$ cat config.mk
export PLATFORM = asap7
export DESIGN_NAME = sar_comparator_ctrl
export DESIGN_NICKNAME = d
export VERILOG_FILES = /design/src/rtl/sar_comparator_ctrl.sv
export SDC_FILE = /design/constraint.sdc
export NUM_CORES = 1
export LEC_CHECK = 0
export BUFFER_PORTS_ARGS = -buffer_cell BUFx2_ASAP7_75t_R
export CAP_MARGIN = 40
export CORE_ASPECT_RATIO = 0.8
export CORE_MARGIN = 0.5
export CORE_UTILIZATION = 45
export CORNER = WC
export DETAILED_ROUTE_END_ITERATION = 7
export PLACE_DENSITY = 0.67
export SYNTH_ARGS = -nofsm -noshare
export SYNTH_HDL_FRONTEND = slang
export SYNTH_SLANG_ARGS = --single-unit
$ cat constraint.sdc
# times in ps, capacitances in fF
create_clock -name clk -period 899 [get_ports clk]
set_clock_uncertainty 5 [all_clocks]
set_input_delay 44.95 -clock clk [delete_from_list [all_inputs] [get_ports clk]]
set_output_delay 44.95 -clock clk [all_outputs]
set_load 0.5 [all_outputs]
$ cat src/rtl/sar_comparator_ctrl.sv
// Successive-approximation controller: steps a binary trial code on the DAC,
// strobes the clocked comparator once per bit and assembles the result MSB-first.
module sar_comparator_ctrl #(
  parameter int N_BITS        = 8,
  parameter int SETTLE_CYCLES = 2
) (
  input  logic              clk,
  input  logic              rst_n,
  input  logic              start,
  input  logic              cmp_out,
  output logic              cmp_clk,
  output logic [N_BITS-1:0] dac_code,
  output logic              busy,
  output logic              done,
  output logic [N_BITS-1:0] result
);

  localparam int IDX_W = (N_BITS > 1) ? $clog2(N_BITS) : 1;
  localparam logic [IDX_W-1:0]  MSB_IDX  = IDX_W'(N_BITS - 1);
  localparam logic [IDX_W-1:0]  IDX_ONE  = IDX_W'(1);
  localparam logic [N_BITS-1:0] MSB_CODE = N_BITS'(1) << (N_BITS - 1);
  localparam logic [3:0]        SETTLE_LAST = 4'(SETTLE_CYCLES - 1);

  typedef enum logic [2:0] {
    IDLE   = 3'd0,
    SETTLE = 3'd1,
    STROBE = 3'd2,
    EVAL   = 3'd3,
    DONE   = 3'd4
  } state_t;

  // With no settle time the DAC code goes straight to the comparator strobe.
  localparam state_t BIT_FIRST = (SETTLE_CYCLES == 0) ? STROBE : SETTLE;

  state_t            state, state_d;
  logic [IDX_W-1:0]  bit_idx, bit_idx_d;
  logic [3:0]        cnt, cnt_d;
  logic [N_BITS-1:0] code_d;
  logic [N_BITS-1:0] result_d;

  // Resolve the current bit from the decision and raise the next trial bit.
  function automatic logic [N_BITS-1:0] next_trial(
    input logic [N_BITS-1:0] code,
    input logic [IDX_W-1:0]  idx,
    input logic              decision
  );
    logic [N_BITS-1:0] t;
    t = code;
    if (!decision) t[idx] = 1'b0;
    if (idx != '0) t[idx - IDX_ONE] = 1'b1;
    return t;
  endfunction

  always_comb begin
    state_d   = state;
    bit_idx_d = bit_idx;
    cnt_d     = cnt;
    code_d    = dac_code;
    result_d  = result;
    case (state)
      IDLE: begin
        if (start) begin
          bit_idx_d = MSB_IDX;
          code_d    = MSB_CODE;
          cnt_d     = '0;
          state_d   = BIT_FIRST;
        end
      end
      SETTLE: begin
        if (cnt == SETTLE_LAST) begin
          cnt_d   = '0;
          state_d = STROBE;
        end else begin
          cnt_d = cnt + 4'd1;
        end
      end
      STROBE: state_d = EVAL;
      EVAL: begin
        code_d = next_trial(dac_code, bit_idx, cmp_out);
        if (bit_idx != '0) begin
          bit_idx_d = bit_idx - IDX_ONE;
          cnt_d     = '0;
          state_d   = BIT_FIRST;
        end else begin
          result_d = code_d;
          state_d  = DONE;
        end
      end
      DONE:    state_d = IDLE;
      default: state_d = IDLE;
    endcase
  end

  // Outputs are registered from the next state so they are glitch-free.
  always_ff @(posedge clk or negedge rst_n) begin
    if (!rst_n) begin
      state    <= IDLE;
      bit_idx  <= '0;
      cnt      <= '0;
      dac_code <= '0;
      result   <= '0;
      cmp_clk  <= 1'b0;
      busy     <= 1'b0;
      done     <= 1'b0;
    end else begin
      state    <= state_d;
      bit_idx  <= bit_idx_d;
      cnt      <= cnt_d;
      dac_code <= code_d;
      result   <= result_d;
      cmp_clk  <= (state_d == STROBE);
      busy     <= (state_d != IDLE);
      done     <= (state_d == DONE);
    end
  end

endmodule

* After elaboration in Yosys (flattened, before gate mapping)
Index checks and enable logic that the tools add are counted.
W data, S select, Z words.
** Storage, ports and cells
- Flip-flop bits (word level) :: 29
- Input bits :: 4
- Word-level logic and storage cells :: 57
** Operators by class
- $add $sub $neg :: 2
- $lt $le $gt $ge :: 4
- Eq/ne operators :: 8
- Multiplexer cells :: 20
- Bitwise logic cells :: 4
- Reduce and logical (&&, ||, !) cells :: 11
** Operator list (count)
- $mux W8 :: 4
- $pmux W8 S2 :: 1
- $mux W3 :: 5
- $mux W4 :: 3
- $pmux W3 S4 :: 1
- $pmux W4 S3 :: 1
- $eq A3 B2 Y1 const B :: 3
- $reduce_bool A3 Y1 :: 3
- $and A8 B8 Y8 :: 1
- $lt A3 B4 Y1 const B :: 2
- $not A8 Y8 :: 1
- $or A8 B8 Y8 :: 1
- $demux W1 S3 :: 2
- $ge A3 B1 Y1 const B :: 2
- $pmux W3 S2 :: 1
- $reduce_and A3 Y1 :: 2
- $add A4 B1 Y4 const B :: 1
- $eq A4 B1 Y1 const B :: 1
- $ne A2 B2 Y1 const B :: 2
- $reduce_and A2 Y1 :: 2
- $eq A3 B1 Y1 const B :: 1
- $eq A3 B3 Y1 const B :: 1
- $logic_not A3 Y1 :: 1
- $sub A3 B1 Y3 const B :: 1
- 4 further kinds :: 6

* Longest topological paths before layout
Gate-level depths: netlist of run 1.
- Word-level depth :: 11
- Depth in mapped cells :: 6

* Least setup slack after synthesis of run 1
Ideal clock, no wire load.
- Path type :: reg2reg
- Start point :: register bit_idx[1]
- End point :: register result[0]
- Library setup time :: 38.5 ps
- Data arrival time :: 351.9 ps
- Required time :: 855.5 ps
- Slack :: 503.6 ps
- Stages on the path, launching flop included :: 6
- Period minus slack after synthesis :: 395.4 ps
- Cells stage by stage :: DFFASRHQNx1 > NAND2x2 > OR5x1 > BUFx6f > OR3x1 > OAI21x1
** Between the ends
- Word-level cells in the longest chain between the ends :: 10
** RTL lines
- start: declaration :: RTL line 36 : logic [IDX_W-1:0] bit_idx, bit_idx_d;
- start signal: assignment :: RTL line 107 : bit_idx <= bit_idx_d;
- parallel branches: the longest is 10 deep, another holds $lt A3 B4 Y1
- end signal: assignment :: RTL line 110 : result <= result_d;
- end: declaration :: RTL line 15 : output logic [N_BITS-1:0] result
Several ways; the timed one is not identified. The select of a mux whose other input is x is not followed.
A chain may end at the register's enable or synchronous reset.

* Final worst setup path of run 1
- Start point :: register bit_idx[2]
- End point :: register cnt[2]
** Between the ends
- Word-level cells in the longest chain between the ends :: 3
** RTL lines
- $reduce_bool A3 Y1 :: RTL line 80 : if (bit_idx != '0) begin
- $ne A2 B2 Y1 (no line)
- $reduce_and A3 Y1 (no line)
- end signal: assignment :: RTL line 108 : cnt <= cnt_d;
- end: declaration :: RTL line 37 : logic [3:0] cnt, cnt_d;
No other way between the ends.

==> summary.md, run 1 <==
| Metric | Value |
|---|---|
| Crit share post-route | `0.538` |
| Sequential-to-total area share from yosys stat | `0.495` |
| Cell Count Post-Placement | `approximately 240` |
| Number of nets still failing antenna checks after routing | `0` |
| Count of boundary I/O pins | `23` |
| CP Class | `register to register` |
| Area of the mapped netlist | `roughly 21 um^2` |
| Cell count after synthesis | `149` |
| Sum Neg Setup Slack | `0 ps` |
| First-pass GRT wire length | `627 um` |
| Avg WL per Cell | `1.63 um` |
| Avg Inst Size Synth | `approximately 0.14 um^2` |
| Die width | `a little under 9 um` |
| Largest driver fanout on the critical path | `12` |
| Port bufs | `22` |
| Startpoint class of the critical path | `register` |
| Initial DRT Pass Iterations | `4` |
| Unrepaired setup endpoints after global routing | `false` |
| Worst path arrival time | `533 ps` |
| CTS max path bufs | `2` |
| Number of sinks on the clock net | `28` |
| Dominant combinational cell family by area after synthesis | `compound AO/OA/AOI/OAI gates` |
| Final #Nets | `204` |
| Xor and xnor area share after synthesis | `0` |
| Remaining max-slew budget at the tightest pin | `0.412` |
| Static Leak | `250 nW` |
| Crit-path cells | `NAND2x2 > OR5x1 > INVx4 > AO221x1 > OA21x2` |
| Warning count from the yosys run | `1` |
| Post-synthesis compound-gate area fraction | `0.255` |
| Number of filler cells placed in the layout | `264` |
| Largest area contributor in the synthesized netlist | `DFFASRHQNx1` |
| Peak supply drop | `roughly 0.0015 V` |
| Clock latency on the worst-skew pair | `78 ps` |
| Measured slew at the worst slew-check pin | `188 ps` |
| Inserted Clock Buffers | `3` |
| Clock transition at the register clock pins on the worst setup and hold paths after CTS | `73 ps` |
| Y dimension of the die | `7.17 um` |
| N_diodes | `0` |
| Final cell count without fillers | `243` |
| Hold/Removal Path Class | `input pin to async pin` |
| Initial cell density of the core | `0.471` |
| Number of maximum-capacitance violations | `0` |
| Synthesized-area fraction occupied by and/or/nand/nor cells | `0.160` |
| Routed wire length | `between 300 and 400 um` |
| Overflow after GRT | `0` |
| Post-layout min period | `a little under 500 ps` |
| Run status | `completed` |
| Wire length on M2 | `between 150 and 200 um` |
| Area contributors post-synth | `DFFASRHQNx1 (49%), OA21x2 (7.6%), INVx1 (5.5%), AO21x1 (4.9%), OAI22x1 (3.4%)` |
| Die outline area | `62.5 um^2` |
| Clock tree from TritonCTS | `built` |
| Estimated wirelength of the detail-placed design | `295 um` |
| Area share of the largest cell type after synthesis | `0.495` |
| Routed M4 length | `32 um` |
| # DRC | `0` |
| RD Place Congestion | `0.550` |
| Layout area overhead | `18.9%` |
| H-Tree Level Count | `1` |
| Slew Limit Fails | `0` |
| Cell with the largest stage delay on the worst path | `DFFASRHQNx1` |
| Max stage delay on crit path | `152 ps` |
| Violation count after the first detailed-routing iteration | `42` |
| Count of unique library cells instantiated by Yosys | `26` |
| Routed via count divided by cell count | `6.45` |
| Core ar. | `45.5 um^2` |
| Maximum clock frequency | `2070 MHz` |
| Required time of the critical path | `948 ps` |
| Routed wire length on M3 | `187 um` |
| Final setup violating endpoints | `0` |
| Maximum number of pins on one net before global-route repair | `29` |
| Global-route usage over all layers | `0.0806` |
| Via count | `1568` |
| Synthesized flop and latch total | `28` |
| Std-Cell Rows | `22` |
| Fraction of the mapped netlist area in adder cells | `0` |
| Share of final-layout standard cells stronger than drive strength 1 | `0.286` |
| CTS root buf | `BUFx2` |
| Via count of the first global-routing pass | `1342` |
| Number of failing hold endpoints at the final stage | `0` |
| Worst setup EP type | `register` |
| Power per standard cell area | `~4600 nW/um^2` |
## synthesized netlist by cell type
cell type and number:
AO21x1 12, NAND2x1 8, BUFx6f 2, OR2x2 4
BUFx4f 1, AND3x1 5, TIEHIx1 1, OA21x2 16
DFFASRHQNx1 28, OAI21x1 5, AND4x1 4, NAND2x2 1
INVx2 1, NOR2x1 2, OR4x1 2, INVx4 1
AO221x1 3, INVx1 27, AO31x2 1, BUFx2 2
AO21x2 1, AND2x2 4, OAI22x1 5, OR5x1 2
OR3x1 5, AOI21x1 6
## metrics by stage
step	setup WS (ps)	utilization	hold slack (ps)	instance area (um^2)	power, mW
final	415	0.560	4.71	25.5	0.117
after global routing	397	0.560	7.42	25.5	0.121
after CTS	415	0.560	7.24	25.5	0.117
after detailed placement	427	0.548	78.6	25.0	0.104
after global placement	433	0.548	79.6	25.0	0.103
after floorplan	504	-	11.7	22.6	0.0923
## registers in the layout, summed over array words and instances (netlist names)
name,flops
state,2
cmp_clk,1
dac_code,8
cnt,4
bit_idx,3
result,8
busy,1
done,1
## final timing paths
kind | endpoint | cells past startpoint | slack [ps] | start
worst max register to register | cnt[2]$_DFFE_PN0P_ | 5 | 415 | bit_idx[2]$_DFFE_PN0P_
min in group clk | busy$_DFF_PN0_ | 3 | 20 | start
max in group asynchronous | cnt[2]$_DFFE_PN0P_ | 2 | 837 | rst_n
worst min register to register | result[0]$_DFFE_PN0P_ | 1 | 75 | result[0]$_DFFE_PN0P_
worst min-delay path | dac_code[5]$_DFFE_PN0P_ | 2 | 5 | rst_n
worst max-delay path | cnt[2]$_DFFE_PN0P_ | 5 | 415 | bit_idx[2]$_DFFE_PN0P_
## worst max-delay path, delay by kind of cell (launching register included)
kind | cells | cell delay, ps
simple gates | 2 | 178
compound gates | 2 | 75
buf+inv | 1 | 49
flops | 1 | 152
## layout make-up
| class | count | area [um^2] | area share |
|---|---|---|---|
| multi-input combinational | 86 | 8.91 | 0.349 |
| tie | 28 | 1.22 | 0.0480 |
| clock buffer | 4 | 0.394 | 0.0154 |
| timing repair buffer | 24 | 1.75 | 0.0686 |
| tap | 44 | 1.28 | 0.0503 |
| inverter | 29 | 1.33 | 0.0520 |
| sequential | 28 | 10.6 | 0.416 |
## layer usage
layer  global-route usage  vias up  part of all wire
M4                 0.0237       17             0.081
M6                      0        0                 0
M3                  0.151       98              0.47
M5                 0.0200        0             0.025
M1                      -      572                 -
M7                      0        -                 0
M2                  0.201      881              0.42
## layout by cell type, fill, tap and decap left out, drive strengths merged
master     Yosys  routed
AND2           4       4
AND3           5       5
AND4           4       4
AO21          13      13
AO221          3       3
AO31           1       1
AOI21          6       6
BUF            5      28
DFFASRHQN     28      28
INV           29      29
NAND2          9       9
NOR2           2       2
OA21          16      16
OAI21          5       5
OAI22          5       5
OR2            4       4
OR3            5       5
OR4            2       2
OR5            2       2
TIEHI          1      28
## report_power, final
part	switching [mW]	internal [mW]	total, mW	leakage (nW)
sequential	0.0101	0.0379	0.0481	64.2
clock	0.00838	0.00564	0.0140	6.13
combinational	0.0277	0.0272	0.0551	180
## repair_timing
action | 4_1_cts | 5_1_grt
hold endpoints to repair | 29 | 0
setup buffers | 0 | 0
gates resized for setup | 0 | 0
hold buffers | 2 | 0
## logic make-up after synthesis
kind of cell / count (synthesis)
AOI/OAI and AO/OA: 49
and+or+nand+nor: 37
buffers and inverters: 34
DFF: 28
other: 1
Power figures use the tool's default switching activity.
==> run 2, diff against run 1 <==
- PLACE_DENSITY: 0.67 -> 0.69
- clock period: 899 -> 400 ps (I/O delays scaled with it)
==> summary.md, run 2 (synthesis gave the netlist of run 1 again) <==
| Metric | Value |
|---|---|
| Most common cell after layout, fill and taps aside | `BUFx2` |
| Number of sinks on the clock net | `28 (unchanged)` |
| Static Leak | `268 nW (+7.1%)` |
| Sw Pwr | `0.105 mW (+130%)` |
| CP Class | `register to register` |
| Power per standard cell area | `10200 nW/um^2 (+120%)` |
| Inserted Clock Buffers | `3 (unchanged)` |
| First-pass GRT wire length | `661 um (+5.4%)` |
| Largest driver fanout on the critical path | `10 (-2)` |
| Via count | `1555 (-0.83%)` |
| Part of the power in the clock network | `0.116 (-0.004)` |
| Capture instance of the worst register-to-register path | `result[0]$_DFFE_PN0P_` |
| Y dimension of the die | `7.17 um (unchanged)` |
| Max stage delay on crit path | `114 ps (-38 ps)` |
| Global-route usage over all layers | `0.0854 (+0.00480)` |
| Slew Limit Fails | `0 (unchanged)` |
| H-Tree Level Count | `1 (unchanged)` |
| Flop-to-flop setup slack | `12 ps (-403 ps)` |
| Final #Nets | `217 (+6.4%)` |
| CTS root buf | `BUFx2` |
| Switching Share | `0.387 (-0.00698)` |
| Maximum number of pins on one net before global-route repair | `29 (unchanged)` |
| Routed M4 length | `37 um (+16%)` |
| Routed wire length | `396 um (-0.25%)` |
| Layout area overhead | `23.5%` |
| Most frequent cells in the layout | `BUFx2 (39), DFFASRHQNx1 (28), TIEHIx1 (28)` |
| Hold/Removal Path Class | `input pin to async pin` |
| Final instance area | `26.5 um^2 (+3.9%)` |
| Peak supply drop | `0.00313 V (+110%)` |
| Number of cells on the worst reg-to-reg path | `5 (unchanged)` |
| Total power draw | `0.270 mW (+130%)` |
| Number of failing hold endpoints at the final stage | `0 (unchanged)` |
| Remaining max-slew budget at the tightest pin | `0.410 (-0.00206)` |
| Die width | `8.72 um (unchanged)` |
| Worst Slack Setup Final | `11.9 ps (-403 ps)` |
| Routed via count divided by cell count | `6.07 (-5.9%)` |
| Unrepaired setup endpoints after global routing | `false` |
| Number of maximum-capacitance violations | `0 (unchanged)` |
| Final cell count without fillers | `256 (+5.3%)` |
| CTS max path bufs | `2 (unchanged)` |
| Final setup violating endpoints | `0 (unchanged)` |
| Count of boundary I/O pins | `23 (unchanged)` |
| Routed wire length on M3 | `190 um (+1.6%)` |
| Violation count after the first detailed-routing iteration | `9 (-79%)` |
| Required time of the critical path | `446 ps (-503 ps)` |
| Std-Cell Rows | `22 (unchanged)` |
| RD Place Congestion | `0.577 (+4.9%)` |
| Run status | `completed` |
| Sequential Power Share | `0.371 (-0.039)` |
| Crit share post-route | `0.970 (+0.432)` |
| Port bufs | `22 (unchanged)` |
| Instance area at placement | `25.7 um^2 (+3.0%)` |
| Cell with the largest stage delay on the worst path | `DFFASRHQNx1` |
| Share of final-layout standard cells stronger than drive strength 1 | `0.330 (+0.0438)` |
| Worst slack after detailed placement | `15.8 ps (-411 ps)` |
| Part of the total power dissipated in combinational logic | `0.513 (+0.043)` |
| Die outline area | `62.5 um^2 (unchanged)` |
| Maximum clock frequency | `2580 MHz (+25%)` |
| Initial DRT Pass Iterations | `3 (-1)` |
| Clock latency on the worst-skew pair | `77 ps (about the same)` |
| Wire length on M2 | `156 um (-6.0%)` |
| Core ar. | `45.5 um^2 (unchanged)` |
| Startpoint class of the critical path | `register` |
| Worst path arrival time | `434 ps (-99 ps)` |
| Clock transition at the register clock pins on the worst setup and hold paths after CTS | `72 ps (about the same)` |
| Overflow after GRT | `0 (unchanged)` |
| Sum Neg Setup Slack | `0 ps (unchanged)` |
| Number of nets still failing antenna checks after routing | `0 (unchanged)` |
| Cell-internal power | `0.165 mW (+130%)` |
| Via count of the first global-routing pass | `1445 (+7.7%)` |
| R2R Path Start | `bit_idx[1]$_DFFE_PN0P_` |
| Estimated wirelength of the detail-placed design | `302 um (+2.2%)` |
| # DRC | `0 (unchanged)` |
| Worst setup EP type | `register` |
| Crit-path cells | `NAND2x2 > OR5x1 > BUFx4f > OR3x1 > OAI21x1` |
| Cell Count Post-Placement | `247 (+4.2%)` |
| N_diodes | `0 (unchanged)` |
| Avg WL per Cell | `1.55 um (-5.3%)` |
| Post-layout min period | `388 ps (-95.7 ps)` |
| Top flop regs | `dac_code: 8 flops, result: 8 flops, cnt: 4 flops` |
| Measured slew at the worst slew-check pin | `189 ps (+0.660 ps)` |
| Initial cell density of the core | `0.471 (unchanged)` |
| Critical path origin | `bit_idx[1]$_DFFE_PN0P_` |
| Clock tree from TritonCTS | `built` |
==> run 2: cell count changes in the layout (fill, tap and decap cells not counted), sizes merged <==
| cell | before | now |
|---|---|---|
| BUF | 28 | 41 |
==> run 2: power groups by stage <==
| stage | clock network, mW | registers, mW | logic [mW] |
|---|---|---|---|
| final | 0.0314 | 0.100 | 0.138 |
| after floorplan | 0 | 0.102 | 0.105 |
| after CTS | 0.0323 | 0.100 | 0.138 |
| after detailed placement | 0 | 0.102 | 0.137 |
| after global placement | 0 | 0.102 | 0.136 |
| after global routing | 0.0338 | 0.101 | 0.145 |
==> run 2: repair_timing <==
item	CTS	global route
setup buffers	0	0
resized for setup	0	1
setup endpoints to repair	0	1
endpoints found under the hold margin	33	0
hold buffers	5	0
==> run 2: final cells by class <==
class                   count  area [um^2]
fillers                   253         19.1
flip-flops and latches     28         10.6
multi-input cells          86         8.91
repair buffers             37         2.74
inverters                  29         1.33
well taps                  44         1.28
tie cells                  28         1.22
clock buffers               4        0.394
==> run 2: worst max path at each step <==
stage	to
after floorplan	result[0]$_DFFE_PN0P_
after global placement	result[0]$_DFFE_PN0P_
after detailed placement	result[0]$_DFFE_PN0P_
after CTS	result[0]$_DFFE_PN0P_
after global routing	result[0]$_DFFE_PN0P_
final	result[0]$_DFFE_PN0P_
==> run 2: per-layer routing <==
| layer | vias to the layer above | global-route usage | part of all wire |
|---|---|---|---|
| M7 | - | 0 | 0 |
| M6 | 0 | 0 | 0 |
| M5 | 0 | 0.0243 | 0.028 |
| M4 | 16 | 0.0290 | 0.093 |
| M3 | 87 | 0.167 | 0.48 |
| M2 | 854 | 0.199 | 0.39 |
| M1 | 598 | - | - |
==> run 2: worst max-delay path, delay by kind of cell, from the launching register on <==
family | cells | cell delay [ps]
buffers and inverters | 1 | 53
DFF | 1 | 114
and+or+nand+nor | 3 | 176
AOI/OAI and AO/OA | 1 | 14
==> run 2: metrics by stage <==
step | utilization | hold WS (ps)
after CTS | 0.581 | 5.33
after global placement | 0.564 | 58.2
after detailed placement | 0.564 | 60.8
final | 0.582 | 3.72
after floorplan | - | -13.2
after global routing | 0.582 | 7.07
==> run 3, diff against run 2 <==
==> constraint.sdc (replaced) <==
# times in ps, capacitances in fF
create_clock -name clk -period 400 [get_ports clk]
set_clock_uncertainty 5 [all_clocks]
set_input_delay 40 -clock clk [delete_from_list [all_inputs] [get_ports clk]]
set_output_delay 40 -clock clk [all_outputs]
set_load 0.5 [all_outputs]
==> summary.md, run 3 (synthesis gave the netlist of run 1 again) <==
| Metric | Value |
|---|---|
| Final setup violating endpoints | `0 (unchanged)` |
| Post-layout min period | `386 ps (-2.10 ps)` |
| Top flop regs | `dac_code: 8 flops, result: 8 flops, cnt: 4 flops` |
| Measured slew at the worst slew-check pin | `191 ps (+2.63 ps)` |
| Initial cell density of the core | `0.471 (unchanged)` |
| # DRC | `0 (unchanged)` |
| Cell-internal power | `0.165 mW (-0.16%)` |
| Clock tree from TritonCTS | `built` |
| Port bufs | `22 (unchanged)` |
| Final instance area | `26.3 um^2 (-0.55%)` |
| Flop-to-flop setup slack | `14 ps (+2 ps)` |
| WHS | `-0.322 ps (-4.04 ps)` |
| Sw Pwr | `0.105 mW (about the same)` |
| Core ar. | `45.5 um^2 (unchanged)` |
| Peak supply drop | `0.00299 V (-4.5%)` |
| Count of boundary I/O pins | `23 (unchanged)` |
| Sequential cell area in the final layout | `10.6 um^2 (unchanged)` |
| Y dimension of the die | `7.17 um (unchanged)` |
| Number of filler cells placed in the layout | `252 (-0.40%)` |
| Die width | `8.72 um (unchanged)` |
| R2R Path Start | `done$_DFF_PN0_` |
| Violation count after the first detailed-routing iteration | `13 (+4)` |
| CP Class | `register to register` |
| Crit share post-route | `0.965 (-0.00526)` |
| Power per standard cell area | `10200 nW/um^2 (+0.48%)` |
| CTS root buf | `BUFx2` |
| Via count of the first global-routing pass | `1450 (+0.35%)` |
| Switching Share | `0.388 (+0.000517)` |
| Avg WL per Cell | `1.56 um (+1.0%)` |
| RD Place Congestion | `0.577 (unchanged)` |
| Sequential Power Share | `0.372 (about the same)` |
| Worst setup EP type | `register` |
| Estimated wirelength of the detail-placed design | `302 um (unchanged)` |
| N_diodes | `0 (unchanged)` |
| Most common cell after layout, fill and taps aside | `BUFx2` |
| Run status | `finished, violations left` |
| Number of sinks on the clock net | `28 (unchanged)` |
| Initial DRT Pass Iterations | `3 (unchanged)` |
| Part of the total power dissipated in combinational logic | `0.512 (about the same)` |
| Number of nets still failing antenna checks after routing | `0 (unchanged)` |
| Share of final-layout standard cells stronger than drive strength 1 | `0.324 (-0.00638)` |
| Routed via count divided by cell count | `6.13 (+0.85%)` |
| Area of the multi-input gates | `8.91 um^2 (unchanged)` |
| Via count | `1556 (+0.064%)` |
| Critical path origin | `done$_DFF_PN0_` |
| CTS max path bufs | `2 (unchanged)` |
| Slew Limit Fails | `0 (unchanged)` |
| Unrepaired setup endpoints after global routing | `false` |
| Cell with the largest stage delay on the worst path | `DFFASRHQNx1` |
| Overflow after GRT | `0 (unchanged)` |
| Die outline area | `62.5 um^2 (unchanged)` |
| Clock transition at the register clock pins on the worst setup and hold paths after CTS | `72 ps (about the same)` |
| Std-Cell Rows | `22 (unchanged)` |
| Layout area overhead | `22.8%` |
| Largest driver fanout on the critical path | `10 (unchanged)` |
| Worst Slack Setup Final | `14.0 ps (+2.10 ps)` |
| Maximum clock frequency | `2590 MHz (+0.55%)` |
| Startpoint class of the critical path | `register` |
| Number of maximum-capacitance violations | `0 (unchanged)` |
| Number of failing hold endpoints at the final stage | `1 (+1)` |
| Worst slack after detailed placement | `15.8 ps (unchanged)` |
| Maximum number of pins on one net before global-route repair | `29 (unchanged)` |
| Required time of the critical path | `446 ps (about the same)` |
| First-pass GRT wire length | `661 um (unchanged)` |
| Routed wire length | `397 um (+0.25%)` |
| Max stage delay on crit path | `111 ps (-3 ps)` |
| Instance area at placement | `25.7 um^2 (unchanged)` |
| Part of the power in the clock network | `0.117 (about the same)` |
| H-Tree Level Count | `1 (unchanged)` |
| Failing checks | `negative hold slack` |
| Final #Nets | `215 (-0.92%)` |
| Most frequent cells in the layout | `BUFx2 (37), DFFASRHQNx1 (28), TIEHIx1 (28)` |
| Static Leak | `266 nW (-0.48%)` |
| Worst path arrival time | `432 ps (-2 ps)` |
| Hold/Removal Path Class | `input pin to async pin` |
| Inserted Clock Buffers | `3 (unchanged)` |
| Global-route usage over all layers | `0.0854 (unchanged)` |
| Crit-path cells | `INVx2 > OR5x1 > BUFx4f > OR3x1 > OAI21x1` |
| Sum Neg Setup Slack | `0 ps (unchanged)` |
| Clock latency on the worst-skew pair | `77 ps (about the same)` |
| Remaining max-slew budget at the tightest pin | `0.402 (-0.00823)` |
run 3: cell count changes in the layout (fill, tap and decap cells not counted), sizes merged:
cell and change:
BUF -2
run 3: path summary, 6_finish.rpt:
| path | end | depth (start not counted) |
|---|---|---|
| min in group clk | busy$_DFF_PN0_ | 3 |
| setup / recovery | result[0]$_DFFE_PN0P_ | 5 |
| hold reg to reg | result[2]$_DFFE_PN0P_ | 1 |
| max in group asynchronous | state[1]$_DFF_PN0_ | 2 |
| hold / removal | cnt[2]$_DFFE_PN0P_ | 2 |
| setup reg to reg | result[0]$_DFFE_PN0P_ | 5 |
run 3: final cells by class:
class	count	share of cell area
clock buffer	4	0.0149
timing repair buffer	35	0.0985
sequential	28	0.403
tap	44	0.0487
tie	28	0.0465
inverter	29	0.0504
multi-input combinational	86	0.338
run 3: power by group through the flow:
stage | combinational (mW) | clock [mW] | sequential [mW]
5_1_grt | 0.145 | 0.0339 | 0.101
3_5_place_dp | 0.137 | 0 | 0.102
4_1_cts | 0.138 | 0.0323 | 0.100
3_3_place_gp | 0.136 | 0 | 0.102
2_1_floorplan | 0.105 | 0 | 0.102
6_report | 0.138 | 0.0315 | 0.100
run 3: worst max-delay path, delay by kind of cell, from the launching register on:
family	cells	cell delay, ps
compound gates	1	14
buf+inv	2	79
flops	1	111
simple gates	2	151
run 3: stage by stage:
step / total power, mW / cells / utilization
5_1_grt: 0.280 / 254 / 0.578
3_3_place_gp: 0.237 / 247 / 0.564
3_5_place_dp: 0.240 / 247 / 0.564
2_1_floorplan: 0.207 / 176 / -
4_1_cts: 0.271 / 253 / 0.576
6_report: 0.270 / 254 / 0.578
run 3: routing by layer:
layer  routed length [um]  global-route usage  vias up
M1                      -                   -      594
M2                    149               0.196      847
M3                    193               0.169       99
M4                     42              0.0290       16
M5                     11              0.0243        0
M6                      0                   0        0
M7                      0                   0        -
run 3: timing repair:
action,4_1_cts,5_1_grt
setup buffers,0,1
setup endpoints to repair,0,1
resized for setup,0,1
endpoints found under the hold margin,29,0
hold buffers,2,0
